**src/rtl/ex_sched.sv**
```systemverilog
`default_nettype none
// ============================================================================
// Module   : ex_sched
// Purpose  : Prioritised exception scheduler.
//            Each cycle at most one event is kept, chosen by fixed priority.
//            It is presented to the host until acknowledged, then one drain
//            cycle follows. Optional macro EX_QUEUE_EN adds a QDEPTH-entry
//            pending queue. Without it, events arriving while busy are dropped
//            and flagged.
// Revision : 1.0  initial release
// ============================================================================
module ex_sched #(
    parameter int QDEPTH = 4
) (
    input  logic       clk,
    input  logic       rst_n,
    input  logic       illegal_op,
    input  logic       cpu_error,
    input  logic       stack_overflow,
    input  logic       i_cache_seg_fault,
    input  logic       d_cache_seg_fault,
    input  logic       alu_op_ex,
    input  logic       breakpoint,
    input  logic [7:0] thr_id,
    input  logic       clr_ex,
    input  logic       clr_ovf,
    output logic [5:0] ex_cause,
    output logic [7:0] cause_thr,
    output logic       csr_stall,
    output logic       ex_valid,
    output logic       ex_overflow,
    output logic [3:0] pend_cnt
);

    typedef enum logic [1:0] {
        ST_IDLE   = 2'd0,
        ST_REPORT = 2'd1,
        ST_DRAIN  = 2'd2
    } state_t;

    state_t      state_q, state_d;
    logic [5:0]  cause_q, cause_d;
    logic [7:0]  thr_q, thr_d;
    logic        ovf_q, ovf_d;

    logic        ev_any;
    logic [5:0]  ev_code;
    logic        push, pop, drop;
    logic        q_empty, q_full;
    logic [13:0] q_head;

    always_comb begin
        ev_code = 6'h00;
        if (illegal_op || cpu_error)                    ev_code = 6'h05;
        else if (stack_overflow)                        ev_code = 6'h0B;
        else if (i_cache_seg_fault || d_cache_seg_fault) ev_code = 6'h12;
        else if (alu_op_ex)                             ev_code = 6'h01;
        else if (breakpoint)                            ev_code = 6'h3F;
    end

    assign ev_any = (ev_code != 6'h00);

    always_comb begin
        state_d = state_q;
        cause_d = cause_q;
        thr_d   = thr_q;
        push    = 1'b0;
        pop     = 1'b0;
        drop    = 1'b0;
        case (state_q)
            ST_IDLE: begin
                if (!q_empty) begin
                    // Queued exceptions are older than a fresh event, so they go first.
                    pop     = 1'b1;
                    push    = ev_any;
                    cause_d = q_head[13:8];
                    thr_d   = q_head[7:0];
                    state_d = ST_REPORT;
                end else if (ev_any) begin
                    cause_d = ev_code;
                    thr_d   = thr_id;
                    state_d = ST_REPORT;
                end
            end
            ST_REPORT, ST_DRAIN: begin
                if (ev_any) begin
                    if (q_full) drop = 1'b1;
                    else        push = 1'b1;
                end
                if (state_q == ST_DRAIN) state_d = ST_IDLE;
                else if (clr_ex)         state_d = ST_DRAIN;
            end
            default: state_d = ST_IDLE;
        endcase
    end

    always_comb begin
        ovf_d = ovf_q;
        if (drop)         ovf_d = 1'b1;
        else if (clr_ovf) ovf_d = 1'b0;
    end

    always_ff @(posedge clk or negedge rst_n) begin
        if (!rst_n) begin
            state_q <= ST_IDLE;
            cause_q <= 6'h00;
            thr_q   <= 8'h00;
            ovf_q   <= 1'b0;
        end else begin
            state_q <= state_d;
            cause_q <= cause_d;
            thr_q   <= thr_d;
            ovf_q   <= ovf_d;
        end
    end

`ifdef EX_QUEUE_EN
    localparam int PW = (QDEPTH > 1) ? $clog2(QDEPTH) : 1;

    logic [13:0]   mem_q [QDEPTH];
    logic [PW-1:0] wr_ptr_q, wr_ptr_d;
    logic [PW-1:0] rd_ptr_q, rd_ptr_d;
    logic [3:0]    cnt_q, cnt_d;

    assign q_empty = (cnt_q == 4'd0);
    assign q_full  = (cnt_q == 4'(QDEPTH));
    assign q_head  = mem_q[rd_ptr_q];

    // Power-of-two depth lets the pointers wrap by plain overflow.
    always_comb begin
        wr_ptr_d = push ? wr_ptr_q + PW'(1) : wr_ptr_q;
        rd_ptr_d = pop  ? rd_ptr_q + PW'(1) : rd_ptr_q;
        cnt_d    = cnt_q;
        if (push && !pop)      cnt_d = cnt_q + 4'd1;
        else if (pop && !push) cnt_d = cnt_q - 4'd1;
    end

    always_ff @(posedge clk or negedge rst_n) begin
        if (!rst_n) begin
            wr_ptr_q <= '0;
            rd_ptr_q <= '0;
            cnt_q    <= 4'd0;
        end else begin
            wr_ptr_q <= wr_ptr_d;
            rd_ptr_q <= rd_ptr_d;
            cnt_q    <= cnt_d;
        end
    end

    always_ff @(posedge clk) begin
        if (push) mem_q[wr_ptr_q] <= {ev_code, thr_id};
    end

    assign pend_cnt = cnt_q;
`else
    logic unused_q;

    assign q_empty  = 1'b1;
    assign q_full   = 1'b1;
    assign q_head   = 14'h0000;
    assign pend_cnt = 4'd0;
    assign unused_q = push | pop | (QDEPTH != 0);
`endif

    assign ex_valid    = (state_q == ST_REPORT);
    assign csr_stall   = ex_valid;
    assign ex_cause    = ex_valid ? cause_q : 6'h00;
    assign cause_thr   = ex_valid ? thr_q   : 8'h00;
    assign ex_overflow = ovf_q;

endmodule
`default_nettype wire

```
**config.mk**
```make
export PLATFORM = asap7
export DESIGN_NAME = ex_sched
export DESIGN_NICKNAME = d
export VERILOG_FILES = /design/src/rtl/ex_sched.sv
export SDC_FILE = /design/constraint.sdc
export NUM_CORES = 1
export LEC_CHECK = 0
export BUFFER_PORTS_ARGS = -buffer_cell BUFx2_ASAP7_75t_R
export CORE_UTILIZATION = 45
export CORNER = BC
export CTS_CLUSTER_SIZE = 16
export DETAILED_ROUTE_END_ITERATION = 16
export GPL_ROUTABILITY_DRIVEN = 0
export MAX_ROUTING_LAYER = M5
export PLACE_DENSITY = 0.73
export SLEW_MARGIN = 10
export SYNTH_ARGS = -nofsm -noshare
export SYNTH_HDL_FRONTEND = slang
export SYNTH_SLANG_ARGS = --single-unit
```
**constraint.sdc**
```tcl
# times in ps, capacitances in fF
create_clock -name clk -period 150 [get_ports clk]
set_clock_uncertainty 5 [all_clocks]
set_input_delay 22.5 -clock clk [delete_from_list [all_inputs] [get_ports clk]]
set_output_delay 22.5 -clock clk [all_outputs]
set_load 0.5 [all_outputs]
```
# Yosys cells after proc, flatten, opt, wreduce, memory -nomap -nowiden

Cells that the tools add are included.

Reduce and logical (&&, ||, !) cells: 8
Muxes and demuxes: 15
Eq/ne operators: 4

Operator list:

| operator                                            | count |
|---|---|
| two-way mux 6 bit                                   | 6 |
| two-way mux 8 bit                                   | 1 |
| two-way mux 2 bit                                   | 3 |
| nonzero test 6 bit                                  | 1 |
| two-way mux 1 bit                                   | 4 |
| case mux 2 bit (2 select lines)                     | 1 |
| AND reduction 2 bit                                 | 2 |
| != test 3 bit, second input constant                | 1 |
| equality test 2 x 1 -> 1 bit, second input constant | 1 |
| equality test 2 bit, second input constant          | 1 |
| zero test 2 bit                                     | 1 |
| logical OR 1 bit                                    | 2 |
| != test 2 bit, second input constant                | 1 |
| nonzero test 2 bit                                  | 1 |
| OR reduction 2 bit                                  | 1 |

Output and inout port bits: 21
Logic and storage cells: 31
Bits in registers: 17
Input port bits: 19

# Logic depth before layout (Yosys ltp)

Gate-level depths: netlist of the first run.

Depth after elaboration: 9
Depth in mapped cells: 4
Mapped depth without buffers: 3

# Worst setup path before layout of the first run

OpenSTA, ideal clock, no wires.

Path kind: register to register
Start: reg state_q[1]
End: reg thr_q[5]
Required time: 139.8 ps
Cell stages (with the launch flop): 5
Path slack: -3.3 ps
Period minus slack after synthesis: 153.3 ps
Buffers on the path: 1
Arrival time: 143.1 ps
Setup time: 5.2 ps
Cells stage by stage: DFFASRHQNx1 > AND2x2 > BUFx3 > OA211x2 > AO21x2

Cells in the longest elaborated chain, start to end: 2

Ends and longest elaborated chain:

| element                              | RTL line | RTL |
|---|---|---|
| start: declaration                   | 41       | `state_t state_q, state_d;` |
| start signal: assignment             | 110      | `state_q <= state_d;` |
| zero test 2 bit                      | 70       | `case (state_q)` |
| AND reduction 2 bit (no source line) | -        |  |
| end signal: assignment               | 112      | `thr_q <= thr_d;` |
| end: declaration                     | 43       | `logic [7:0] thr_q, thr_d;` |

Every way passes these cells.
A chain may end at the register's enable or synchronous reset.

# Worst setup path after layout of the first run

Start: reg state_q[1]
End: out cause_thr[3]

Cells in the longest elaborated chain, start to end: 2

Ends and longest elaborated chain:

| element                      | RTL line | RTL |
|---|---|---|
| equality test 2 x 1 -> 1 bit | -        |  |
| two-way mux 8 bit            | 168      | `assign cause_thr = ex_valid ? thr_q : 8'h00;` |
| end: declaration             | 28       | `output logic [7:0] cause_thr,` |

Every way passes these cells.

==> summary.md, run 1 <==
| Metric | Value |
|---|---|
| Root Buffer | BUFx2 |
| Fin crit period | 176 ps |
| Final setup fails | 29 |
| Xor and xnor fraction of the mapped netlist area | 0.0112 |
| Gr usage total | 0.0889 |
| Die Ht | about 7.7 microns |
| Ranking of synthesized cells by area | DFFASRHQNx1 (45%), OA211x2 (7.3%), AND3x1 (6.1%) |
| Total wire length | 315 microns |
| Clock tree buffer depth | 2 |
| VDD IR-drop max | around 18 mV |
| Synth cell types | 26 |
| Slowest cell delay on critical path | about 60 ps |
| Final Power | 0.741 mW |
| WHS Path Cells | 3 |
| Detailed-route vias per instance | roughly 5.8 |
| CTS buffer count | 3 |
| Ys Warns | 1 |
| # Max-Cap Violations | 0 |
| Worst hold start | clr_ex |
| Ratio of cells with drive above 1 in the final layout | 0.520 |
| Worst skew pair latency | approximately 33 ps |
| Nets | roughly 200 |
| Worst EP arrival | between 100 and 150 ps |
| Worst R2R End | cause_q[0]$_DFFE_PN0P_ |
| Most common cell after layout, fill and taps aside | BUFx3 |
| WP data required | 123 ps |
| Worst rel slew slack | 0.834 |
| Worst R2R Start | state_q[1]$_DFFE_PN0P_ |
| Area Growth Syn to Fin | 48.1% |
| Largest net degree at the start of global routing | 18 |
| IO buf count | 35 |
| Top FF cell, synth | DFFASRHQNx1 |
| Die ar. | approximately 59 sq um |
| Worst-path cell chain | BUFx3 > AND3x1 > BUFx3 |
| PwrDens | ~35000 nW/um^2 |
| Sequential fraction of the synthesis area | 0.448 |
| Post-DP HPWL | 238 microns |
| Avg WL per Cell | around 1.5 microns |
| Setup WS post-layout | -26.1 ps |
| Leakage | 11.4 nW |
| Worst setup SP type | flip-flop |
| Ports | 40 |
| Total vias in the final route | around 1300 |
| Setup_tns | -486 ps |
| Failing checks | setup timing |
| Fillers | roughly 170 |
| R2R setup slack | -13 ps |
| Row cnt | 20 |
| Compound-gate portion of the synthesized area | 0.235 |
| Outcome | complete, but fails checks |
| Hold Path Class | in -> reg |
| CP Capture Type | output port |
| # H-tree levels | 1 |
| Adder-cell share of the synthesized area | 0 |
| Clock sinks | 17 |
| First-pass GRT wire length | between 500 and 600 microns |
| CTS tree | done |
| Peak Freq | ~5700 MHz |
| Unrepaired setup endpoints after global routing | yes |
| Starting DRT DRC Count | 15 |
| Vias in the first global route | 1238 |
| Core area | 30.3 sq um |
| Die W | about 7.7 microns |
| Mapped cell area | roughly 14 sq um |
| Final Slew Violations | 0 |
| Final period utilization | 1.17 |
| Top cell type's share of synthesized area | 0.448 |
| Clock slew at reported path FFs | 23 ps |
| Post-route ant nets | 0 |
| CP Max Fanout | 7 |
| DRC | 0 |
| Simple logic cell fraction of the synthesized area | 0.191 |
| CP max stage cell | DFFASRHQNx1 |
| Most common cell on crit path | BUFx3 |
| Most frequent cells in the layout | BUFx3 (28), BUFx2 (27), DFFASRHQNx1 (17), TIEHIx1 (17), INVx1 (13) |
| Total gr overflow | 0 |
| Final Hold Vio Count | 0 |
| Worst-margin pin slew | ~53 ps |
| Async SR Flop Fraction | 1.00 |
| Cells after Synth | around 110 |
| Synth area leader | DFFASRHQNx1 |
| Drt pass-1 iters | 2 |
| #FFs+latches synth | 17 |
| Worst hold endpoint | state_q[1]$_DFFE_PN0P_ |
| CP Class | reg -> out |
| Ant diodes | 0 |
| Initial Util | 0.474 |
| Avg Cell Area, Syn | around 0.14 sq um |
| Worst reg-to-reg path cell count | 5 |
| Largest family of logic cells by synthesized area | compound AO/OA/AOI/OAI gates |
## synthesized netlist by cell type, types with 2 or more instances
master,number
OA211x2,9
AND3x1,10
INVx1,15
BUFx3,2
NOR2x1,7
OR3x1,2
NAND2x1,5
DFFASRHQNx1,17
AOI22x1,3
AO21x1,3
BUFx2,8
AO21x2,8
OA21x2,4
## layout make-up
| type | instances | area, sq um | area share |
|---|---|---|---|
| tie cells | 21 | 0.919 | 0.0432 |
| flip-flops and latches | 17 | 6.44 | 0.303 |
| multi-input cells | 62 | 6.55 | 0.308 |
| inverters | 15 | 0.685 | 0.0322 |
| clock buffers | 4 | 0.452 | 0.0212 |
| repair buffers | 58 | 5.07 | 0.238 |
| well taps | 40 | 1.17 | 0.0548 |
## cells by family after synthesis
logic type                Yosys count
AOI/OAI and AO/OA                  30
xor gates and xnor gates            1
buffers and inverters              26
DFF                                17
other                               2
and+or+nand+nor                    30
## worst max path at each step
stage,startpoint,endpoint,slack (ps),depth (start not counted)
after floorplan,state_q[1]$_DFFE_PN0P_,thr_q[5]$_DFFE_PN0P_,1,4
after global placement,state_q[1]$_DFFE_PN0P_,cause_q[3]$_DFFE_PN0P_,-3,3
after detailed placement,state_q[1]$_DFFE_PN0P_,cause_q[2]$_DFFE_PN0P_,-5,3
after CTS,state_q[1]$_DFFE_PN0P_,cause_thr[3],-26,3
after global routing,state_q[0]$_DFFE_PN0P_,cause_thr[1],-30,4
final,state_q[1]$_DFFE_PN0P_,cause_thr[3],-26,3
## sequential cells by signal (all words and copies together), names as in the netlist
register / flops
state_q: 2
cause_q: 6
thr_q: 8
ex_overflow: 1
## per-layer routing
metal | GRT usage | vias up | routed length [microns]
M1 | - | 474 | -
M2 | 0.144 | 651 | 109
M3 | 0.135 | 94 | 147
M4 | 0.0170 | 31 | 29
M5 | 0.0397 | 0 | 28
M6 | - | 0 | 0
M7 | - | - | 0
## power breakdown
part	switching [mW]	internal (mW)
Sequential	0.0297	0.232
Clock	0.0579	0.0721
Combinational	0.142	0.208
Total	0.230	0.511
## worst max-delay path: cells and delay by family (launching register included)
| family | cells | cell delay, ps |
|---|---|---|
| simple gates | 1 | 19 |
| buf+inv | 2 | 36 |
| flops | 1 | 59 |
## per-stage QoR
step | instance area [sq um] | hold WS [ps] | instances | util | setup slack [ps]
global route | 21.3 | 4.57 | 217 | 0.702 | -29.9
finish | 21.3 | 5.53 | 217 | 0.702 | -26.1
detailed placement | 19.2 | 24.8 | 201 | 0.633 | -5.20
CTS | 21.2 | 4.60 | 217 | 0.698 | -25.8
floorplan | 15.3 | 0.597 | 125 | - | 1.30
global placement | 19.2 | 24.4 | 201 | 0.633 | -3.33
## timing repair
item / in CTS / in global routing
hold endpoints to repair: 20 / 0
resized for setup: 21 / 2
pin swaps: 15 / 4
endpoints found under the setup margin: 27 / 30
setup buffers: 6 / 0
cloned: 1 / 0
hold buffers: 5 / 0
Note: power is estimated with default switching activity, not from simulation.
==> inputs of run 2 (changes only) <==
--- a/config.mk
+++ b/config.mk
@@ -6,13 +6,15 @@
 export NUM_CORES = 1
 export LEC_CHECK = 0
 export BUFFER_PORTS_ARGS = -buffer_cell BUFx2_ASAP7_75t_R
-export CORE_UTILIZATION = 45
+export CORE_MARGIN = 1.5
+export CORE_UTILIZATION = 35
 export CORNER = BC
+export CTS_BUF_LIST = BUFx16f_ASAP7_75t_R
 export CTS_CLUSTER_SIZE = 16
 export DETAILED_ROUTE_END_ITERATION = 16
 export GPL_ROUTABILITY_DRIVEN = 0
 export MAX_ROUTING_LAYER = M5
-export PLACE_DENSITY = 0.73
+export PLACE_DENSITY = 0.59
 export SLEW_MARGIN = 10
 export SYNTH_ARGS = -nofsm -noshare
 export SYNTH_HDL_FRONTEND = slang
==> run 2 against run 1 <==
Effect of this change:
- the flow still finishes with violations (setup timing)
- global-route usage down 2.9 points
- routed wire length grew 8.9%
- clock power is 95% higher
- flip-flop and latch count unchanged
- via count decreased by 4.0%
- maximum frequency is 8.3% higher
- register-to-register slack improved by 7 ps
- die area grew 51%
- first-iteration DRC count grew 13%
- critical path type unchanged
- critical endpoint is now cause_thr[4]
==> summary.md, run 2 (same netlist as run 1, synthesis figures left out) <==
| Metric | Value |
|---|---|
| Drt pass-1 iters | 2 |
| Post-route design area | between 20 and 25 sq um |
| Area Growth Syn to Fin | 49.7% |
| Ports | 40 |
| Worst rel slew slack | 0.831 |
| CP max stage cell | DFFASRHQNx1 |
| Starting DRT DRC Count | 17 |
| Detailed-route vias per instance | around 5.5 |
| Die Ht | around 9.4 microns |
| Worst-path cell chain | INVx2 > BUFx6f > AND3x1 > BUFx3 |
| Max reg flops | 8 |
| Clock tree buffer depth | 2 |
| Ratio of cells with drive above 1 in the final layout | 0.491 |
| Worst-margin pin slew | ~54 ps |
| Die W | around 9.4 microns |
| M2 wire length | roughly 120 microns |
| Gr usage total | 0.0599 |
| WHS Path Cells | 2 |
| Ant diodes | 0 |
| Largest net degree at the start of global routing | 18 |
| First-pass GRT wire length | about 520 microns |
| Most frequent cells in the layout | BUFx3 (26), BUFx2 (20), DFFASRHQNx1 (17), TIEHIx1 (17), INVx1 (14) |
| Post-DP HPWL | roughly 260 microns |
| Clock sinks | 17 |
| Cell family with most CP delay | flip-flops |
| WP data required | 123 ps |
| # H-tree levels | 1 |
| WP buf/inv | 3 |
| Core area | between 30 and 40 sq um |
| Final setup fails | 27 |
| # Max-Cap Violations | 0 |
| Unrepaired setup endpoints after global routing | yes |
| Worst hold start | clr_ex |
| WL M3 | about 160 microns |
| Most common cell after layout, fill and taps aside | BUFx3 |
| Initial Util | 0.363 |
| Hold Path Class | in -> reg |
| R2R setup slack | -7 ps |
| Setup WS post-layout | -12.6 ps |
| Total gr overflow | 0 |
| CP Max Fanout | 9 |
| M4 wire len | around 23 microns |
| Total wire length | roughly 340 microns |
| Placement Setup Slack | around 2.2 ps |
| Worst skew pair latency | approximately 28 ps |
| Post-DP Area | ~19 sq um |
| Fin util | 0.544 |
| Peak Freq | 6150 MHz |
| Largest reg by FF count | thr_q |
| Vias in the first global route | 1156 |
| CTS tree | done |
| DRC | 0 |
| Worst reg-to-reg path cell count | 5 |
| IO buf count | 35 |
| Final period utilization | 1.08 |
| Final Hold Vio Count | 0 |
| Die ar. | 88.5 sq um |
| Row cnt | 23 |
| Fin crit period | 163 ps |
| Final Power | 0.858 mW |
| Leakage | about 11 nW |
| Worst setup SP type | flip-flop |
| Slowest cell delay on critical path | between 40 and 50 ps |
| CP Class | reg -> out |
| Worst R2R Start | state_q[1]$_DFFE_PN0P_ |
| Biggest regs | thr_q (8), cause_q (6), state_q (2) |
| Post-route ant nets | 0 |
| Final Slew Violations | 0 |
| CTS buffer count | 3 |
| Worst R2R End | cause_q[0]$_DFFE_PN0P_ |
| Avg WL per Cell | roughly 1.6 microns |
| Failing checks | setup timing |
| Outcome | complete, but fails checks |
| Worst hold endpoint | state_q[1]$_DFFE_PN0P_ |
| Nets | between 150 and 200 |
| Worst EP arrival | 135 ps |
| Root Buffer | BUFx16f |
| Clock slew at reported path FFs | 7 ps |
| VDD IR-drop max | 14.2 mV |
| PwrDens | about 40000 nW/um^2 |
| CP Capture Type | output port |
| Total vias in the final route | 1200 |
[run 2: cell count changes in the layout (fill, tap and decap cells not counted), sizes merged]
cell / before / now
BUF: 62 / 54
INV: 15 / 16
OAI21: 1 / 2
[run 2: metrics by stage]
step           hold WS [ps]  std cells  TNS [ps]
2_1_floorplan         0.597        125         0
3_3_place_gp           23.9        205         0
4_1_cts                1.23        213      -244
5_1_grt                1.17        217      -309
3_5_place_dp           24.4        205         0
6_report               1.58        217      -199
[run 2: how the worst max path moves through the flow]
stage	from	endpoint	slack, ps	depth (start not counted)
6_report	state_q[0]$_DFFE_PN0P_	cause_thr[4]	-13	4
5_1_grt	state_q[0]$_DFFE_PN0P_	cause_thr[2]	-17	4
4_1_cts	state_q[0]$_DFFE_PN0P_	cause_thr[6]	-12	4
3_5_place_dp	stack_overflow	thr_q[5]$_DFFE_PN0P_	2	4
3_3_place_gp	stack_overflow	thr_q[3]$_DFFE_PN0P_	3	4
2_1_floorplan	state_q[1]$_DFFE_PN0P_	thr_q[5]$_DFFE_PN0P_	1	4
[run 2: power breakdown]
part,total (mW),internal [mW],switching [mW],leakage (nW)
Clock,0.253,0.184,0.0689,0.995
Sequential,0.265,0.235,0.0300,1.99
Combinational,0.341,0.199,0.142,8.51
Total,0.858,0.618,0.241,11.5
[run 2: metal layers]
metal | global-route usage | part of all wire
M7 | - | 0
M6 | - | 0
M5 | 0.0369 | 0.11
M4 | 0.0106 | 0.067
M3 | 0.0851 | 0.46
M2 | 0.0941 | 0.36
[run 2: final cells by class]
class                           count  area, sq um
Clock buffer                        3        0.962
Clock inverter                      1       0.0437
Fill cell                         227         18.1
Inverter                           15        0.685
Multi-Input combinational cell     63         6.66
Sequential cell                    17         6.44
Tap cell                           46         1.34
Tie cell                           21        0.919
Timing Repair Buffer               51         4.46
[run 2: timing repair]
action                                 4_1_cts  5_1_grt
pin swaps                                    5       15
setup endpoints to repair                   16       29
setup buffers                                3        2
gates cloned                                 0        2
endpoints found under the hold margin       17        0
gates resized for setup                     22        3
hold buffers                                 1        0
[run 2: worst reg2reg max path, stage delays in order (launching register included)]
cell and delay [ps]:
DFFASRHQNx1 52, BUFx3 21, AND2x4 18, BUFx6f 16, AO21x1 14, OA21x2 16
==> inputs of run 3 (changes only) <==
--- a/config.mk
+++ b/config.mk
@@ -15,6 +15,7 @@
 export GPL_ROUTABILITY_DRIVEN = 0
 export MAX_ROUTING_LAYER = M5
 export PLACE_DENSITY = 0.59
+export SETUP_SLACK_MARGIN = 5.0
 export SLEW_MARGIN = 10
 export SYNTH_ARGS = -nofsm -noshare
 export SYNTH_HDL_FRONTEND = slang
==> run 3 against run 2 <==
Effect of this change:
- the run still ends with setup timing unresolved
- first-iteration DRC count fell by 12%
- design area rose by 2.1%
- worst setup slack got worse by 0.73 ps
- utilization rose by 1.1 points
- via count rose by 0.75%
- die area did not move
- flip-flop and latch count did not move
==> summary.md, run 3 (same netlist as run 1, synthesis figures left out) <==
| Metric | Value |
|---|---|
| Hold Path Class | in -> reg |
| CP max stage cell | DFFASRHQNx1 |
| DRC | 0 |
| Clock network power share | 0.288 |
| Largest net degree at the start of global routing | 18 |
| Ant diodes | 0 |
| WP data required | around 120 ps |
| Total wire length | about 340 microns |
| Worst setup SP type | flip-flop |
| Critical Path Start | state_q[0]$_DFFE_PN0P_ |
| Worst R2R Start | state_q[1]$_DFFE_PN0P_ |
| Area Growth Syn to Fin | 52.8% |
| Clock slew at reported path FFs | between 7 and 8 ps |
| Setup_tns | -195 ps |
| Row cnt | 23 |
| PwrDens | just under 40000 nW/um^2 |
| Worst EP arrival | around 140 ps |
| Post-route design area | 22.0 sq um |
| Clock sinks | 17 |
| Initial Util | 0.363 |
| Final period utilization | 1.09 |
| CTS tree | done |
| Outcome | complete, but fails checks |
| Cell family with most CP delay | flip-flops |
| Setup WS post-layout | -13.4 ps |
| CP endpoint | cause_thr[7] |
| Failing checks | setup timing |
| Worst-path cell chain | INVx2 > BUFx6f > AND3x1 > BUFx2 |
| Leakage | roughly 12 nW |
| Avg WL per Cell | ~1.6 microns |
| Largest reg by FF count | thr_q |
| Sw Share | 0.276 |
| WP buf/inv | 3 |
| Die Ht | around 9.4 microns |
| Ports | 40 |
| Vias in the first global route | ~1100 |
| Die W | roughly 9.4 microns |
| Total vias in the final route | between 1000 and 1500 |
| Biggest regs | thr_q (8), cause_q (6), state_q (2) |
| Most frequent cells in the layout | BUFx3 (28), BUFx2 (21), DFFASRHQNx1 (17), TIEHIx1 (17), INVx1 (14) |
| Die ar. | between 80 and 90 sq um |
| Post-DP HPWL | 263 microns |
| CP Capture Type | output port |
| VDD IR-drop max | 15.1 mV |
| Total gr overflow | 0 |
| Slowest cell delay on critical path | about 45 ps |
| Worst skew pair latency | roughly 27 ps |
| Worst reg-to-reg path cell count | 6 |
| Root Buffer | BUFx16f |
| Post-route ant nets | 0 |
| Starting DRT DRC Count | 15 |
| Gr usage total | 0.0621 |
| Drt pass-1 iters | 2 |
| Unrepaired setup endpoints after global routing | yes |
| R2R setup slack | -4 ps |
| Core area | around 40 sq um |
| Switching power | approximately 0.24 mW |
| CTS buffer count | 3 |
| Final Slew Violations | 0 |
| Max reg flops | 8 |
| IO buf count | 35 |
| Int Power | roughly 0.63 mW |
| Post-DP Area | just under 20 sq um |
| Detailed-route vias per instance | 5.47 |
| CP Class | reg -> out |
| Worst hold slack | roughly 2.4 ps |
| Register share of total power | 0.301 |
| Worst R2R End | cause_q[0]$_DFFE_PN0P_ |
| Nets | just under 200 |
| Comb pwr share | 0.411 |
| Worst hold start | clr_ex |
| Worst-margin pin slew | a little under 60 ps |
| CP Max Fanout | 9 |
| Fin util | 0.555 |
| Clock tree buffer depth | 2 |
| Worst rel slew slack | 0.818 |
| Final Hold Vio Count | 0 |
| Peak Freq | roughly 6000 MHz |
| Final setup fails | 27 |
| Ratio of cells with drive above 1 in the final layout | 0.509 |
| Most common cell after layout, fill and taps aside | BUFx3 |
| # H-tree levels | 1 |
| # Max-Cap Violations | 0 |
| Crit path depth | 4 |
| Fillers | roughly 210 |
| Fin crit period | 163 ps |
| First-pass GRT wire length | between 500 and 600 microns |
## run 3: cell types whose count changed in the layout (fill, tap and decap cells not counted)
cell and change:
BUFx2 +1, AND2x4 -1, OAI21x1 -1, BUFx3 +2, AND2x6 +1, BUFx6f +2
## run 3: layout make-up
type                       count  area (sq um)  area share
sequential                    17          6.44       0.293
clock inverter                 1        0.0437     0.00199
tie                           21         0.919      0.0418
inverter                      15         0.685      0.0312
multi-input combinational     62          6.58       0.299
clock buffer                   3         0.962      0.0438
timing repair buffer          56          5.00       0.228
tap                           46          1.34      0.0610
## run 3: worst min path at each step
stage,cells after the start,end,slack (ps)
3_5_place_dp,1,cause_q[5]$_DFFE_PN0P_,25
3_3_place_gp,1,cause_q[5]$_DFFE_PN0P_,25
2_1_floorplan,0,cause_q[0]$_DFFE_PN0P_,0.6
6_report,2,state_q[1]$_DFFE_PN0P_,2
5_1_grt,2,state_q[1]$_DFFE_PN0P_,1
4_1_cts,2,state_q[1]$_DFFE_PN0P_,1
## run 3: power by group through the flow
| stage | Sequential [mW] | Combinational [mW] | Clock, mW |
|---|---|---|---|
| after detailed placement | 0.267 | 0.299 | 0 |
| after global placement | 0.267 | 0.298 | 0 |
| final | 0.263 | 0.358 | 0.252 |
| after CTS | 0.263 | 0.326 | 0.254 |
| after global routing | 0.266 | 0.379 | 0.261 |
| after floorplan | 0.265 | 0.206 | 0 |
## run 3: what timing repair did
item / in CTS / in global routing
cloned: 0 / 1
setup buffers: 3 / 5
hold buffers: 1 / 0
endpoints found under the setup margin: 17 / 30
pin swaps: 11 / 2
gates resized for setup: 16 / 6
hold endpoints to repair: 17 / 0
## run 3: worst register-to-register path: cells and delay by family (launching register included)
family	cells	stage delay [ps]
buf+inv	3	47
compound gates	2	29
simple gates	1	19
flops	1	41
## run 3: routing by layer
metal  vias up  track usage  wire length, microns
M7           -            -                     0
M6           0            -                     0
M1         470            -                     -
M4          35       0.0176                    29
M3          97       0.0926                   162
M5           0       0.0307                    35
M2         607       0.0935                   116
## run 3: stage by stage
| stage | instances | power [mW] | setup WS [ps] |
|---|---|---|---|
| floorplan | 125 | 0.472 | 6.31 |
| global placement | 207 | 0.566 | 1.41 |
| detailed placement | 207 | 0.566 | 1.50 |
| CTS | 215 | 0.844 | -14.0 |
| global route | 221 | 0.906 | -17.8 |
| finish | 221 | 0.873 | -13.4 |
